### config.mk
export PLATFORM = ihp-sg13g2
export DESIGN_NAME = conf_int_mac_pipe_truncated
export DESIGN_NICKNAME = d
export VERILOG_FILES = /design/src/rtl/conf_int_mac_pipe_truncated.sv
export SDC_FILE = /design/constraint.sdc
export NUM_CORES = 1
export LEC_CHECK = 0
export BUFFER_PORTS_ARGS = -buffer_cell sg13g2_buf_2
export CAP_MARGIN = 20
export CORE_ASPECT_RATIO = 1.25
export CORE_MARGIN = 30
export CORE_UTILIZATION = 38
export CTS_CLUSTER_SIZE = 8
export DETAILED_ROUTE_END_ITERATION = 10
export PLACE_DENSITY = 0.57
export REMOVE_ABC_BUFFERS = 1
export SLEW_MARGIN = 20
export SYNTH_ARGS = -nofsm -noshare
export SYNTH_HDL_FRONTEND = slang
export SYNTH_SLANG_ARGS = --single-unit
### constraint.sdc
create_clock -name clk -period 5.6 [get_ports clk]
set_input_delay 0.84 -clock clk [delete_from_list [all_inputs] [get_ports clk]]
set_output_delay 0.84 -clock clk [all_outputs]
set_load 0.005 [all_outputs]
### src/rtl/conf_int_mac_pipe_truncated.sv
// Truncated-operand unsigned MAC: zero nab LSBs of a/b, multiply, add c or a per-frame accumulator.
// Three register stages; one global advance stalls the whole pipe when the output is held.
module conf_int_mac_pipe_truncated #(
  parameter int DATA_PATH_BITWIDTH = 16,
  parameter int ACC_BITWIDTH       = 40,
  parameter int NAB_W              = 5,
  parameter bit SATURATE           = 1'b1
) (
  input  logic                          clk,
  input  logic                          rst,
  input  logic                          in_valid,
  output logic                          in_ready,
  input  logic [DATA_PATH_BITWIDTH-1:0] a,
  input  logic [DATA_PATH_BITWIDTH-1:0] b,
  input  logic [DATA_PATH_BITWIDTH-1:0] c,
  input  logic [NAB_W-1:0]              nab,
  input  logic                          acc_mode,
  input  logic                          last,
  output logic                          out_valid,
  input  logic                          out_ready,
  output logic [ACC_BITWIDTH-1:0]       d,
  output logic                          out_last,
  output logic                          overflow
);

  localparam int DW = DATA_PATH_BITWIDTH;
  localparam int AW = ACC_BITWIDTH;
  localparam int PW = 2 * DATA_PATH_BITWIDTH;
  localparam logic [NAB_W:0] DW_LIM = (NAB_W + 1)'(DW);

  logic adv;

  logic [DW-1:0] mask;
  logic [DW-1:0] a_t;
  logic [DW-1:0] b_t;

  logic          s1_vld;
  logic [DW-1:0] s1_a;
  logic [DW-1:0] s1_b;
  logic [DW-1:0] s1_c;
  logic          s1_mode;
  logic          s1_last;

  logic          s2_vld;
  logic [PW-1:0] s2_p;
  logic [DW-1:0] s2_c;
  logic          s2_mode;
  logic          s2_last;

  logic [AW-1:0] acc;
  logic          first;
  logic          sticky;

  logic [AW-1:0] addend;
  logic [AW:0]   sum;
  logic [AW-1:0] res;
  logic          carry;
  logic          ovf_nxt;

  assign adv      = !out_valid || out_ready;
  assign in_ready = adv;

  // nab at or beyond the operand width wipes both operands entirely
  always_comb begin
    mask = '0;
    if ({1'b0, nab} < DW_LIM) mask = {DW{1'b1}} << nab;
  end

  assign a_t = a & mask;
  assign b_t = b & mask;

  // Frame seed is c on the first accumulate beat; single-mode beats always add c
  always_comb begin
    addend = acc;
    if (!s2_mode || first) addend = AW'(s2_c);
    sum     = {1'b0, addend} + {1'b0, AW'(s2_p)};
    carry   = sum[AW];
    res     = sum[AW-1:0];
    if (carry && SATURATE) res = '1;
    ovf_nxt = carry || (s2_mode && !first && sticky);
  end

  always_ff @(posedge clk) begin
    if (!rst) begin
      s1_vld    <= 1'b0;
      s1_a      <= '0;
      s1_b      <= '0;
      s1_c      <= '0;
      s1_mode   <= 1'b0;
      s1_last   <= 1'b0;
      s2_vld    <= 1'b0;
      s2_p      <= '0;
      s2_c      <= '0;
      s2_mode   <= 1'b0;
      s2_last   <= 1'b0;
      out_valid <= 1'b0;
      d         <= '0;
      out_last  <= 1'b0;
      overflow  <= 1'b0;
      acc       <= '0;
      first     <= 1'b1;
      sticky    <= 1'b0;
    end else if (adv) begin
      s1_vld  <= in_valid;
      s1_a    <= a_t;
      s1_b    <= b_t;
      s1_c    <= c;
      s1_mode <= acc_mode;
      s1_last <= last;

      s2_vld  <= s1_vld;
      s2_p    <= {{DW{1'b0}}, s1_a} * {{DW{1'b0}}, s1_b};
      s2_c    <= s1_c;
      s2_mode <= s1_mode;
      s2_last <= s1_last;

      out_valid <= s2_vld;
      if (s2_vld) begin
        d        <= res;
        out_last <= s2_last;
        overflow <= ovf_nxt;
        if (s2_mode) begin
          acc    <= res;
          sticky <= ovf_nxt;
          first  <= s2_last;
        end
      end
    end
  end

endmodule

### ihp-sg13g2_excerpts/config.mk
# Some lines of ihp-sg13g2/config.mk
# The design's config.mk overrides what is set with ?=.
export DONT_USE_CELLS += \
sg13g2_lgcp_1 \
sg13g2_sighold \
sg13g2_slgcp_1 \
sg13g2_dfrbp_2
export IO_PLACER_V ?= Metal2
export IO_PLACER_H ?= Metal3
export CORE_MARGIN ?= 17.5
export PLACE_DENSITY ?= 0.65
export MIN_ROUTING_LAYER    ?= Metal2
export MAX_ROUTING_LAYER    ?= Metal5
### ihp-sg13g2_excerpts/tech.lef
# Some lines of ihp-sg13g2/lef/sg13g2_tech.lef
LAYER Metal1
  TYPE ROUTING ;
  DIRECTION HORIZONTAL ;
  PITCH 0.42 ;
  WIDTH 0.16 ;
END Metal1
LAYER Metal2
  TYPE ROUTING ;
  DIRECTION VERTICAL ;
  PITCH 0.48 ;
  WIDTH 0.20 ;
END Metal2
LAYER Metal3
  TYPE ROUTING ;
  DIRECTION HORIZONTAL ;
  PITCH 0.42 ;
  WIDTH 0.20 ;
END Metal3
LAYER Metal4
  TYPE ROUTING ;
  DIRECTION VERTICAL ;
  PITCH 0.48 ;
  WIDTH 0.20 ;
END Metal4
LAYER Metal5
  TYPE ROUTING ;
  DIRECTION HORIZONTAL ;
  PITCH 0.42 ;
  WIDTH 0.20 ;
END Metal5
# Some lines of ihp-sg13g2/lef/sg13g2_stdcell.lef
SITE CoreSite
  CLASS CORE ;
  SIZE 0.48 BY 3.78 ;
END CoreSite
### ihp-sg13g2_excerpts/setRC.tcl
# Some lines of ihp-sg13g2/setRC.tcl
# Resistance in kohm and capacitance in pF, per um of wire. Final timing uses extracted values instead.
set_layer_rc -layer Metal2 -resistance 2.53519E-03 -capacitance 1.69121E-04
set_layer_rc -layer Metal3 -resistance 1.54329E-03 -capacitance 1.82832E-04
set_layer_rc -layer Metal4 -resistance 6.31424E-04 -capacitance 1.66454E-04
set_layer_rc -layer Metal5 -resistance 6.84051E-04 -capacitance 8.57431E-05
set_wire_rc -signal -resistance 2.07259E-03 -capacitance 1.73072E-04
set_wire_rc -clock -resistance 2.48603E-03 -capacitance 1.44812E-04
### ihp-sg13g2_excerpts/cells.lib
/* Parts of the Liberty data used for synthesis and timing (excerpt, values as in the source). It
   holds, for a selection of cell families, the type with the most total area after synthesis. Some
   cells of the worst setup path after layout are included. Some of that path's arcs have their
   delay table, with only the index points near the path's slews and loads. Where several tables fit
   an arc's edges, the slowest sets its delay; tables that set no delay on this path are left out.
   Other cells, attributes and tables are omitted. */
/* ihp-sg13g2/lib/sg13g2_stdcell_typ_1p20V_25C.lib */
library (sg13g2_stdcell_typ_1p20V_25C) {
  delay_model : table_lookup;
  capacitive_load_unit (1,pf);
  leakage_power_unit : "1pW";
  time_unit : "1ns";
  voltage_unit : "1V";
  nom_temperature : 25;
  nom_voltage : 1.2;
  operating_conditions (sg13g2_stdcell_typ_1p20V_25C) {
    process : 1;
    temperature : 25;
    voltage : 1.2;
  }
  lu_table_template (TIMING_DELAY_7x7ds1) {
    variable_1 : input_net_transition;
    variable_2 : total_output_net_capacitance;
  }
  cell (sg13g2_a221oi_1) {
    area : 14.5152;
    pin (Y) {
      direction : "output";
      function : "!((A1*A2)+(B1*B2)+C1)";
      timing () {
        related_pin : "B1";
        timing_sense : negative_unate;
        timing_type : combinational;
        when : "(A1 * !A2 * B2 * !C1)";
        cell_rise (TIMING_DELAY_7x7ds1) {
          index_1 ("0.0186, 0.0966, 0.174");
          index_2 ("0.001, 0.0234");
          values ( \
            "0.0954356, 0.296232", \
            "0.122105, 0.32595", \
            "0.141586, 0.351917" \
          );
        }
      }
    }
    pin (A1) {
      direction : "input";
      capacitance : 0.00296655;
    }
    pin (A2) {
      direction : "input";
      capacitance : 0.00300247;
    }
    pin (B1) {
      direction : "input";
      capacitance : 0.00292453;
    }
    pin (B2) {
      direction : "input";
      capacitance : 0.00302059;
    }
    pin (C1) {
      direction : "input";
      capacitance : 0.0028559;
    }
  }
  cell (sg13g2_and3_2) {
    area : 12.7008;
    pin (X) {
      direction : "output";
      function : "(A*B*C)";
      timing () {
        related_pin : "C";
        timing_sense : positive_unate;
        timing_type : combinational;
        cell_rise (TIMING_DELAY_7x7ds1) {
          index_1 ("0.0966, 0.174");
          index_2 ("0.001, 0.0468");
          values ( \
            "0.155033, 0.24422", \
            "0.177916, 0.268346" \
          );
        }
      }
    }
    pin (A) {
      direction : "input";
      capacitance : 0.00255446;
    }
    pin (B) {
      direction : "input";
      capacitance : 0.00252396;
    }
    pin (C) {
      direction : "input";
      capacitance : 0.00252784;
    }
  }
  cell (sg13g2_dfrbpq_1) {
    area : 48.9888;
    cell_leakage_power : 510.516;
    pin (Q) {
      direction : "output";
      function : "IQ";
    }
    pin (CLK) {
      direction : "input";
      capacitance : 0.00276968;
    }
    pin (D) {
      direction : "input";
      capacitance : 0.00141962;
    }
    pin (RESET_B) {
      direction : "input";
      capacitance : 0.00508666;
    }
    ff (IQ,IQN) {
      clear : "RESET_B'";
      clocked_on : "CLK";
      next_state : "D";
    }
  }
  cell (sg13g2_nand2_1) {
    area : 7.2576;
    cell_leakage_power : 81.2456;
    pin (Y) {
      direction : "output";
      function : "!(A*B)";
    }
    pin (A) {
      direction : "input";
      capacitance : 0.00288593;
    }
    pin (B) {
      direction : "input";
      capacitance : 0.00297812;
    }
  }
  cell (sg13g2_nand2_2) {
    area : 10.8864;
    pin (Y) {
      direction : "output";
      function : "!(A*B)";
      timing () {
        related_pin : "B";
        timing_sense : negative_unate;
        timing_type : combinational;
        cell_fall (TIMING_DELAY_7x7ds1) {
          index_1 ("0.0966, 0.174");
          index_2 ("0.001, 0.0468");
          values ( \
            "0.0573555, 0.170153", \
            "0.0707263, 0.201703" \
          );
        }
      }
    }
    pin (A) {
      direction : "input";
      capacitance : 0.00559162;
    }
    pin (B) {
      direction : "input";
      capacitance : 0.00571313;
    }
  }
  cell (sg13g2_o21ai_1) {
    area : 9.072;
    cell_leakage_power : 126.64;
    pin (Y) {
      direction : "output";
      function : "!((A1+A2)*B1)";
    }
    pin (A1) {
      direction : "input";
      capacitance : 0.00337155;
    }
    pin (A2) {
      direction : "input";
      capacitance : 0.0033406;
    }
    pin (B1) {
      direction : "input";
      capacitance : 0.00320963;
    }
  }
  cell (sg13g2_or2_1) {
    area : 9.072;
    pin (X) {
      direction : "output";
      function : "(A+B)";
      timing () {
        related_pin : "B";
        timing_sense : positive_unate;
        timing_type : combinational;
        cell_rise (TIMING_DELAY_7x7ds1) {
          index_1 ("0.0966, 0.174, 0.3294, 0.6408");
          index_2 ("0.001, 0.0234");
          values ( \
            "0.0863646, 0.152687", \
            "0.107793, 0.174958", \
            "0.137422, 0.208057", \
            "0.17784, 0.256269" \
          );
        }
      }
    }
    pin (A) {
      direction : "input";
      capacitance : 0.00246875;
    }
    pin (B) {
      direction : "input";
      capacitance : 0.00229712;
    }
  }
  cell (sg13g2_xnor2_1) {
    area : 14.5152;
    cell_leakage_power : 194.767;
    pin (Y) {
      direction : "output";
      function : "!(A^B)";
      timing () {
        related_pin : "B";
        timing_sense : positive_unate;
        timing_type : combinational;
        when : "A";
        cell_rise (TIMING_DELAY_7x7ds1) {
          index_1 ("0.174, 0.3294");
          index_2 ("0.001, 0.0234, 0.039");
          values ( \
            "0.121679, 0.190904, 0.234317", \
            "0.151833, 0.223555, 0.266759" \
          );
        }
      }
      timing () {
        related_pin : "B";
        timing_sense : non_unate;
        timing_type : combinational;
        cell_rise (TIMING_DELAY_7x7ds1) {
          index_1 ("0.174, 0.3294, 0.6408");
          index_2 ("0.001, 0.0234, 0.039");
          values ( \
            "0.0931871, 0.250497, 0.341779", \
            "0.117208, 0.310498, 0.410206", \
            "0.149833, 0.402467, 0.524303" \
          );
        }
      }
    }
    pin (A) {
      direction : "input";
      capacitance : 0.00562179;
    }
    pin (B) {
      direction : "input";
      capacitance : 0.00508831;
    }
  }
}
==> Cells and area after synthesis, for the excerpt's cell types <==
{ "synth_cells_by_type": {"columns": ["cell", "count", "area_um2"], "rows": [
  ["dfrbpq_1", 187, 9160.9],
  ["xnor2_1", 364, 5283.5],
  ["nand2_1", 600, 4354.6],
  ["o21ai_1", 314, 2848.6],
  ["or2_1", 89, 807.4],
  ["a221oi_1", 34, 493.5],
  ["nand2_2", 2, 21.8],
  ["and3_2", 1, 12.7],
  ["types not in the excerpt (27)", 1799, 17115.5],
  ["all cells", 3390, 40098.5]
]} }

==> Worst setup path after layout, arc by arc <==
Extracted parasitics: loads include the wires, and delays are computed at the effective capacitance, not at the whole load.
{ "layout_launch": {"path_kind": "register to register", "launch_clk_at_ns": 0.2993} }
{ "layout_path_arcs": {"columns": ["cell", "arc", "edge_in_out", "input_wire_delay_ns", "in_slew_ns", "fanout", "load_pF", "cell_delay_ns", "t_out_ns"], "rows": [
  ["dfrbpq_1", "CLK to Q", "rise to rise", 0.0000, 0.0228, 6, 0.0242, 0.2258, 0.5251],
  ["buf_1", "A to X", "rise to rise", 0.0003, 0.1043, 6, 0.0317, 0.1743, 0.6997],
  ["buf_1", "A to X", "rise to rise", 0.0002, 0.1352, 7, 0.0333, 0.1874, 0.8873],
  ["buf_1", "A to X", "rise to rise", 0.0007, 0.1418, 8, 0.0364, 0.1976, 1.0855],
  ["buf_1", "A to X", "rise to rise", 0.0010, 0.1541, 8, 0.0372, 0.2032, 1.2898],
  ["nand2_1", "B to Y", "rise to fall", 0.0003, 0.1573, 1, 0.0057, 0.0957, 1.3858],
  ["xor2_1", "B to X", "fall to rise", 0.0000, 0.0581, 4, 0.0208, 0.1834, 1.5693],
  ["xnor2_1", "B to Y", "rise to rise", 0.0001, 0.1942, 3, 0.0149, 0.1965, 1.7659],
  ["xnor2_1", "A to Y", "rise to rise", 0.0002, 0.1685, 3, 0.0200, 0.2219, 1.9879],
  ["xnor2_1", "A to Y", "rise to rise", 0.0004, 0.1969, 7, 0.0305, 0.2953, 2.2837],
  ["xnor2_1", "B to Y", "rise to rise", 0.0005, 0.2790, 2, 0.0066, 0.1598, 2.4440],
  ["and3_2", "C to X", "rise to rise", 0.0000, 0.1250, 3, 0.0129, 0.1867, 2.6308],
  ["[... 6 more ...]", null, null, null, null, null, null, null, null],
  ["a221oi_1", "B2 to Y", "fall to rise", 0.0000, 0.0474, 2, 0.0121, 0.2172, 3.6734],
  ["o21ai_1", "A1 to Y", "rise to fall", 0.0003, 0.2112, 3, 0.0151, 0.1721, 3.8458],
  ["a21o_1", "A2 to X", "fall to fall", 0.0002, 0.1237, 8, 0.0303, 0.2209, 4.0668],
  ["a21o_1", "A1 to X", "fall to fall", 0.0004, 0.1054, 6, 0.0243, 0.1905, 4.2578],
  ["or2_1", "A to X", "fall to fall", 0.0004, 0.0873, 1, 0.0038, 0.1267, 4.3849],
  ["a221oi_1", "B1 to Y", "fall to rise", 0.0000, 0.0345, 3, 0.0130, 0.2086, 4.5936],
  ["or2_1", "B to X", "rise to rise", 0.0001, 0.2300, 2, 0.0084, 0.1412, 4.7348],
  ["o21ai_1", "A1 to Y", "rise to fall", 0.0001, 0.0490, 1, 0.0037, 0.0686, 4.8035],
  ["a221oi_1", "A2 to Y", "fall to rise", 0.0000, 0.0748, 1, 0.0057, 0.1824, 4.9859],
  ["xor2_1", "B to X", "rise to rise", 0.0000, 0.1426, 1, 0.0078, 0.1584, 5.1443],
  ["nand2_2", "B to Y", "rise to fall", 0.0001, 0.1050, 1, 0.0063, 0.0721, 5.2165],
  ["a21oi_2", "A2 to Y", "fall to rise", 0.0000, 0.0543, 1, 0.0021, 0.0668, 5.2834]
]} }
{ "layout_path_end": {"t_arrival_ns": 5.2834, "required_time_ns": 5.7778, "slack_ns": 0.4944} }

==> reports/results.ini <==
[status]
run_status = finished with violations
violations = fanout limit

[placement]
place_hpwl_um = 69000
dpl_cell_area_mm2 = 0.0412
dp_slack_ns = 0.501
gp_congestion = 0.502
port-buffer-count = 102
dp.cells = 3568

[yosys]
yosysTopAreaCell = dfrbpq_1
synth_cell_types = 35
yosys-top-cells-area = dfrbpq_1 (23%), xnor2_1 (13%), nand2_1 (11%), o21ai_1 (7.1%), a21oi_1 (6.9%)
synth.cell_area_mm2 = 0.0401
ys_warn_count = 1
seq_area_frac_synth_pct = 22.8
yosysMostFrequentCell = nand2_1
avgSynthCellArea_um2 = 11.8
ys_ff_latch = 187
synthTopCellsByCount = nand2_1 (600), xnor2_1 (364), o21ai_1 (314)
synth.top_cell.area_share_pct = 22.8
synth_flop_cell = dfrbpq_1
syn_inst = 3390

[route]
drc = 0
first_iter_violations = 916
wl_metal3_um = 38200
wl_metal4_um = 1660
vias = 21450
wl_per_cell_um = 22.9
drt-vias-per-instance = 5.92
metal2_length_um = 43100
routed_wl_um = 82900
firstDrtPassIters = 4
ant_nets = 0

[clock_tree]
cts_setup_buffers = 0
htreeDepth = 5
clk_pin_slew_ns = 0.02
cts_num_sinks = 187
cts_hold_buf = 0
worstSkewPairLatency_ns = 0.31
cts.path.max_buffers = 3
cts_tree = done
cts_made_buffers = 49
post_cts_resized = 0
clockRootBuffer = buf_16

[floorplan]
die_x_um = 351
dieArea_mm2 = 0.148
taps = 0
core_area_mm2 = 0.105
die_height_um = 423
io_pins = 103
rows = 96
initial_core_util_pct = 38.1

[setup_path]
cp_max_fo = 8
regToRegSetupSlack_ns = 0.49
worst_setup_path_start_kind = flop
rr_worst_depth = 29
cp.arrival_ns = 5.28
crit_path_top_delay_cell = xnor2_1
cpPeakStageDelay_ns = 0.30
critPathTopFamily = compound AO/OA/AOI/OAI gates
crit_path_end_kind = flop
crit_type = reg -> reg
cp_data_required_time_ns = 5.78
cp.buffers_inverters = 4
timing.rr.end = s2_p[26]
r2r_start = s1_a[1]

[timing]
hold_violations = 0
hold-worst-slack_ns = 0.291
drv_fanout = 1
maxSlewHeadroom_pct = 79.8
setup_slack_ns = 0.494
finalSetupViolations = 0
period_share_pct = 91.2
rsz0062_at_grt = false
max_slew.worst_pin.slew_ns = 0.505
finalSetupTns_ns = 0
fmax_ghz = 0.196
drv_slew = 0
period_needed_ns = 5.11
finalClockSkew_ns = 0.0126

[global_routing]
grt_pass1_vias = 21224
grt_usage_pct = 7.25
grt_pass1_wl_um = 131000
globalRouteOverflowTotal = 0
antenna_found_initial = 0
grt_max_degree = 17

[worst_hold_path]
hp-start = s1_c[9]
holdCritPathClass = reg -> reg
hold_end = s1_c[9]
hold-path-cell-count = 2

[run]
cap_violations = 0

[cells_and_area]
diodes = 0
fin_area_mm2 = 0.0434
area_delta_synth_final_pct = 8.26
instances_no_fill = 3622
final_nets = 3678
final_util_pct = 41.3
drive_above_1_share_pct = 4.42

[power_and_ir_drop]
total_power_mw = 3.89
power_leakage_nw = 4010
ir_drop_uv = 10800
powerDensity_mw_per_mm2 = 89.5

-- layout by cell type, fill, tap and decap left out, types with 58 or more instances in the layout --
cell type and instances:
a21o_1 58, a21oi_1 302, a22oi_1 88, and2_1 114, buf_1 225, buf_2 104
dfrbpq_1 187, inv_1 86, nand2_1 600, nand2b_1 59, nand3_1 61, nor2_1 273
nor2b_1 62, nor3_1 75, o21ai_1 314, or2_1 89, tiehi 187, xnor2_1 364
xor2_1 138
-- registers in the layout, indices dropped and copies added, names as in the netlist --
register / cells
acc: 40
d: 40
first: 1
out_last: 1
out_valid: 1
overflow: 1
s1_a: 16
s1_b: 16
s1_c: 16
s1_last: 1
s1_mode: 1
s1_vld: 1
s2_c: 16
s2_last: 1
s2_mode: 1
s2_p: 32
s2_vld: 1
sticky: 1
-- how the worst max path moves through the flow --
stage | startpoint | end | slack, ns | cells past startpoint
after floorplan | out_ready | acc[35] | -0.49 | 7
after global placement | s1_a[1] | s2_p[26] | 0.57 | 29
after detailed placement | s1_a[1] | s2_p[26] | 0.50 | 29
after CTS | s1_a[1] | s2_p[26] | 0.49 | 29
after global routing | s1_a[1] | s2_p[26] | 0.02 | 29
final | s1_a[1] | s2_p[26] | 0.49 | 29
-- cell type report --
| class | count | area [µm²] |
|---|---|---|
| tie | 187 | 1360 |
| sequential | 187 | 9160 |
| fill | 6847 | 61800 |
| clock inverter | 5 | 27.2 |
| clock buffer | 49 | 2220 |
| inverter | 81 | 441 |
| timing repair buffer | 329 | 2580 |
| multi-input combinational | 2784 | 27600 |
-- metal layers --
layer / up-vias / GRT usage [%] / part of all wire, %
Metal3: 264 / 12.2 / 46
Metal2: 9600 / 17.2 / 52
Metal5: - / 0 / 0
Metal1: 11586 / - / -
Metal4: 0 / 0.0142 / 2.0
-- logic make-up (layout without fill, tap and decap cells) --
group | Yosys count | after routing | synth area share, %
DFF | 187 | 187 | 22.8
and+or+nand+nor | 1446 | 1446 | 29.5
buffers and inverters | 418 | 464 | 8.26
xor gates and xnor gates | 502 | 502 | 18.2
AOI/OAI and AO/OA | 798 | 798 | 19.4
muxes | 38 | 38 | 1.72
other | 1 | 187 | 0.0181
-- report_power, final --
part	total, mW	switching [mW]	internal [mW]
clock	1.78	0.506	1.27
sequential	1.87	0.0197	1.85
combinational	0.239	0.153	0.0850
-- worst reg2reg max path: cells and delay by family, from the launching register on --
family / cells / stage delay, ns
AND/OR/NAND/NOR: 8 / 0.95
flip-flops: 1 / 0.23
XOR/XNOR: 6 / 1.22
buffers and inverters: 4 / 0.76
AO/OA/AOI/OAI: 11 / 1.84
(Power assumes the default switching activity.)
